===== src/rtl/dec_entry2.sv =====
// Two-digit BCD entry: debounced enter key loads tens then units, registers BIN = DEZ*10+UNI.
// Latency: key edge to outputs DEB_CYCLES+2 cycles (clear: 3 cycles); no backpressure, operator-paced.
module dec_entry2 #(
  parameter int DEB_CYCLES = 50000
) (
  input  logic       CLK,
  input  logic       RST_N,
  input  logic [3:0] SW,
  input  logic       KEY_ENT,
  input  logic       KEY_CLR,
  output logic [3:0] DEZ,
  output logic [3:0] UNI,
  output logic [6:0] BIN,
  output logic       VALID,
  output logic       ERR,
  output logic       WAIT_UNI
);

  localparam int CW = (DEB_CYCLES > 2) ? $clog2(DEB_CYCLES) : 1;
  localparam logic [CW-1:0] FLIP_AT = CW'((DEB_CYCLES > 1) ? DEB_CYCLES - 2 : 0);
  localparam logic [CW-1:0] ARM_AT  = CW'(DEB_CYCLES - 1);

  typedef enum logic [1:0] {IDLE, TENS, DONE} state_t;

  logic          ent_s1, ent_s2, clr_s1, clr_s2;
  logic          ent_deb, ent_deb_d;
  logic [CW-1:0] deb_cnt;
  logic          armed;
  logic [CW-1:0] arm_cnt;
  logic          ent_stb;

  state_t        state, state_n;
  logic [3:0]    dez_n, uni_n;
  logic [6:0]    bin_n, dez_x10;
  logic          valid_n, err_n, wait_uni_n;

  always_ff @(posedge CLK or negedge RST_N) begin
    if (!RST_N) begin
      ent_s1 <= 1'b1;
      ent_s2 <= 1'b1;
      clr_s1 <= 1'b1;
      clr_s2 <= 1'b1;
    end else begin
      ent_s1 <= KEY_ENT;
      ent_s2 <= ent_s1;
      clr_s1 <= KEY_CLR;
      clr_s2 <= clr_s1;
    end
  end

  // Level flips on the edge the run of differing samples would bring the count to DEB_CYCLES-1.
  always_ff @(posedge CLK or negedge RST_N) begin
    if (!RST_N) begin
      ent_deb   <= 1'b1;
      ent_deb_d <= 1'b1;
      deb_cnt   <= '0;
    end else begin
      ent_deb_d <= ent_deb;
      if (ent_s2 != ent_deb) begin
        if (deb_cnt == FLIP_AT) begin
          ent_deb <= ent_s2;
          deb_cnt <= '0;
        end else begin
          deb_cnt <= deb_cnt + CW'(1);
        end
      end else begin
        deb_cnt <= '0;
      end
    end
  end

  // A key held through reset must first be seen stably released before presses count.
  always_ff @(posedge CLK or negedge RST_N) begin
    if (!RST_N) begin
      armed   <= 1'b0;
      arm_cnt <= '0;
    end else if (!armed) begin
      if (ent_s2 && ent_deb) begin
        if (arm_cnt == ARM_AT) armed <= 1'b1;
        else                   arm_cnt <= arm_cnt + CW'(1);
      end else begin
        arm_cnt <= '0;
      end
    end
  end

  assign ent_stb = armed & ent_deb_d & ~ent_deb;
  assign dez_x10 = ({3'b000, DEZ} << 3) + ({3'b000, DEZ} << 1);

  always_comb begin
    state_n = state;
    dez_n   = DEZ;
    uni_n   = UNI;
    bin_n   = BIN;
    valid_n = VALID;
    err_n   = 1'b0;
    if (!clr_s2) begin
      state_n = IDLE;
      dez_n   = 4'd0;
      uni_n   = 4'd0;
      bin_n   = 7'd0;
      valid_n = 1'b0;
    end else if (ent_stb) begin
      if (SW > 4'd9) begin
        err_n = 1'b1;
      end else begin
        case (state)
          TENS: begin
            uni_n   = SW;
            bin_n   = dez_x10 + {3'b000, SW};
            valid_n = 1'b1;
            state_n = DONE;
          end
          default: begin
            dez_n   = SW;
            uni_n   = 4'd0;
            bin_n   = 7'd0;
            valid_n = 1'b0;
            state_n = TENS;
          end
        endcase
      end
    end
    wait_uni_n = (state_n == TENS);
  end

  always_ff @(posedge CLK or negedge RST_N) begin
    if (!RST_N) begin
      state    <= IDLE;
      DEZ      <= 4'd0;
      UNI      <= 4'd0;
      BIN      <= 7'd0;
      VALID    <= 1'b0;
      ERR      <= 1'b0;
      WAIT_UNI <= 1'b0;
    end else begin
      state    <= state_n;
      DEZ      <= dez_n;
      UNI      <= uni_n;
      BIN      <= bin_n;
      VALID    <= valid_n;
      ERR      <= err_n;
      WAIT_UNI <= wait_uni_n;
    end
  end

endmodule


===== config.mk =====
export PLATFORM = asap7
export DESIGN_NAME = dec_entry2
export DESIGN_NICKNAME = d
export VERILOG_FILES = /design/src/rtl/dec_entry2.sv
export SDC_FILE = /design/constraint.sdc
export NUM_CORES = 1
export LEC_CHECK = 0
export BUFFER_PORTS_ARGS = -buffer_cell BUFx4_ASAP7_75t_R
export CORE_ASPECT_RATIO = 1.4
export CORE_MARGIN = 2.5
export CORE_UTILIZATION = 40
export CORNER = TC
export DETAILED_ROUTE_END_ITERATION = 6
export PLACE_DENSITY = 0.58
export REMOVE_ABC_BUFFERS = 1
export SKIP_CTS_REPAIR_TIMING = 1
export SYNTH_ARGS = -nofsm -noshare
export SYNTH_HDL_FRONTEND = slang
export SYNTH_SLANG_ARGS = --single-unit

===== constraint.sdc =====
# times in ps, capacitances in fF
create_clock -name CLK -period 445 [get_ports CLK]
set_input_delay 89 -clock CLK [delete_from_list [all_inputs] [get_ports CLK]]
set_output_delay 89 -clock CLK [all_outputs]
set_load 2 [all_outputs]

==> summary.txt <==
Die
  • I/O pin count: 26
  • Chip Height: 17.3 um
  • Starting density of the core: 0.419
  • Row count: 44
  • Die width: 13.8 um
  • DIE AREA: 240 sq um
  • Core ar.: 104 sq um

Worst setup path
  • RR Endpoint: arm_cnt[15]
  • CP Max Fanout: 9
  • Critical path buffers and inverters: 0
  • CP Launch Type: flip-flop
  • CP required: 491 ps
  • CP arrival: 400 ps
  • Crit-path most repeated cell: OR4x1
  • Worst setup startpoint: arm_cnt[0]
  • Crit-path leading delay family: simple AND/OR/NAND/NOR gates
  • Worst path cell trace: OR4x1 -> OR5x1 -> OR4x1 -> XOR2x2 -> AND2x4
  • Crit path kind: reg2reg
  • Worst path slowest cell: OR5x1
  • R2R cell count: 5
  • Crit path to: arm_cnt[15]
  • Slack of the worst reg-to-reg path: 91 ps
  • CP Depth: 5
  • Reg2reg start: arm_cnt[0]
  • Endpoint type of the worst setup path: flip-flop
  • Slowest cell delay on critical path: 81 ps

Clock tree
  • Clock tree buffer depth: 2
  • Cts bufs inserted: 9
  • Reg clk slew, reported paths: 19 ps
  • CTS tree: built
  • Clk sink count: 58
  • H-Tree Depth: 3
  • Clock Tree Root: BUFx4
  • Clock Latency Late Sink: 61 ps

Timing
  • Final hold violation count: 0
  • Worst slew pin tran: 150 ps
  • Setup Viol. Count Final: 0
  • Min cycle time layout: 354 ps
  • Final Skew: 3.96 ps
  • Period utilization: 0.795
  • RSZ-0062 raised after global routing: false
  • Highest Clock Rate: 2830 MHz
  • Fin Setup TNS: 0 ps
  • Slew HR: 0.531
  • Final worst slack: 91.1 ps
  • Slew Limit Fails: 0
  • WHS: 35.7 ps

Routing
  • Via count: 2799
  • Drt total wl: 763 um
  • DRC: 0
  • Avg WL per Cell: 1.65 um
  • First-pass detailed-route iteration total: 4
  • DR top layer: M5
  • DRT M2 WL: 284 um
  • M3 WL: 412 um
  • Routed Antenna Nets: 0
  • Initial drt markers: 90
  • M4 routed WL: 31 um
  • Via density: 6.05

Finish
  • Antenna cells: 0
  • Finished Cell Area: 52.4 sq um
  • Share of cells above drive strength 1: 0.235
  • FILL cells: 566
  • Non-filler instance count after layout: 463
  • Area Growth Syn to Fin: 20.4%
  • Final #Nets: 381
  • Commonest non-fill, non-tap cells in the layout: DFFASRHQNx1 (58), TIEHIx1 (58), INVx1 (35)
  • Multi-input gate area: 19.2 sq um
  • Register area: 22.0 sq um

Placement
  • Placed cell area: 50.5 sq um
  • Dpl cells: 448
  • Buffers on Ports: 25
  • Gpl congestion: 0.540
  • HPWL Detailed: 562 um
  • Dpl ws: 72.7 ps

Yosys
  • Yosys Warn Count: 1
  • XOR/XNOR share of the synthesized area: 0.0405
  • Post-synthesis adder-cell area fraction: 0.0124
  • Post-synthesis simple-gate area fraction: 0.251
  • Ys async rst share: 1.00
  • #FFs+latches synth: 58
  • Largest family of logic cells by synthesized area: simple AND/OR/NAND/NOR gates
  • Synth Area per Inst: 0.152 sq um
  • Sequential share of the synthesized area: 0.505
  • Post-synthesis compound-gate area fraction: 0.137
  • Mapped Area: 43.6 sq um
  • Synth Flop Type: DFFASRHQNx1
  • Post-synth cell types: 31
  • Synth Instances: 287

Power and ir drop
  • Peak VDD IR: 1310 uV
  • P_leak: 35.9 nW
  • Pwr dens: 4980 nW/um^2

GRT
  • Total global routing overflow: 0
  • GR Util All Layers: 0.0395
  • First-pass GRT wire length: 1250 um
  • Largest net degree at the start of global routing: 59
  • Vias in the first global route: 2685

Run
  • MaxCap Viol Count: 0

Min path
  • Hold Path Cell Cnt: 1
  • Worst hold path type: in2reg

Run status
  • Outcome: finished, final reports clean
cell families after synthesis:
family | Yosys count
AOI/OAI and AO/OA | 50
xor gates and xnor gates | 11
adders and majority gates | 3
buffers and inverters | 45
DFF | 58
other | 1
and+or+nand+nor | 119
synthesized netlist by cell type, types with 4 or more instances:
master	count	area [sq um]
AND2x2	7	0.612
OAI22x1	5	0.729
OR4x1	8	0.816
OA21x2	9	0.919
AND3x1	26	2.27
NOR2x1	10	0.875
OR3x1	18	1.57
DFFASRHQNx1	58	22.0
XNOR2x2	4	0.642
BUFx3	4	0.350
OR2x2	10	0.875
AND4x1	8	0.816
AO21x1	11	0.962
BUFx2	6	0.437
OR5x1	4	0.467
OAI21x1	10	1.17
OA211x2	5	0.583
NAND2x1	25	2.19
INVx1	35	1.53
XOR2x2	7	1.12
layout make-up:
cell class                 count  area share
timing repair buffer          26      0.0503
inverter                      35      0.0292
multi-input combinational    183       0.366
clock buffer                  15      0.0373
sequential                    58       0.419
tap                           88      0.0490
tie                           58      0.0484
sequential cells by signal, indices dropped and copies added, names as in the netlist, 2 cells and up:
name,count
BIN,6
DEZ,4
UNI,4
arm_cnt,16
deb_cnt,16
state,2
per-stage QoR:
stage | utilization | power, mW
floorplan | - | 0.118
global placement | 0.486 | 0.128
detailed placement | 0.486 | 0.128
CTS | 0.504 | 0.263
global route | 0.504 | 0.270
finish | 0.504 | 0.261
worst min path at each step:
stage | startpoint | endpoint | slack (ps)
floorplan | clr_s1 | clr_s2 | 47
global placement | ent_s1 | ent_s2 | 47
detailed placement | ent_s1 | ent_s2 | 48
CTS | KEY_ENT | ent_s1 | 34
global route | KEY_CLR | clr_s1 | 31
finish | KEY_ENT | ent_s1 | 36
power breakdown:
| part | switching, mW | internal, mW | leakage, nW |
|---|---|---|---|
| sequential | 0.00330 | 0.0905 | 8.42 |
| clock | 0.0546 | 0.0813 | 2.54 |
| combinational | 0.0178 | 0.0133 | 24.9 |
metal layers:
metal,vias up,track usage
M1,1084,-
M2,1601,0.0756
M3,83,0.0856
M4,31,0.0104
M5,0,0.0190
M6,0,0
M7,-,0
No activity file was read; power rests on OpenSTA's default activity.
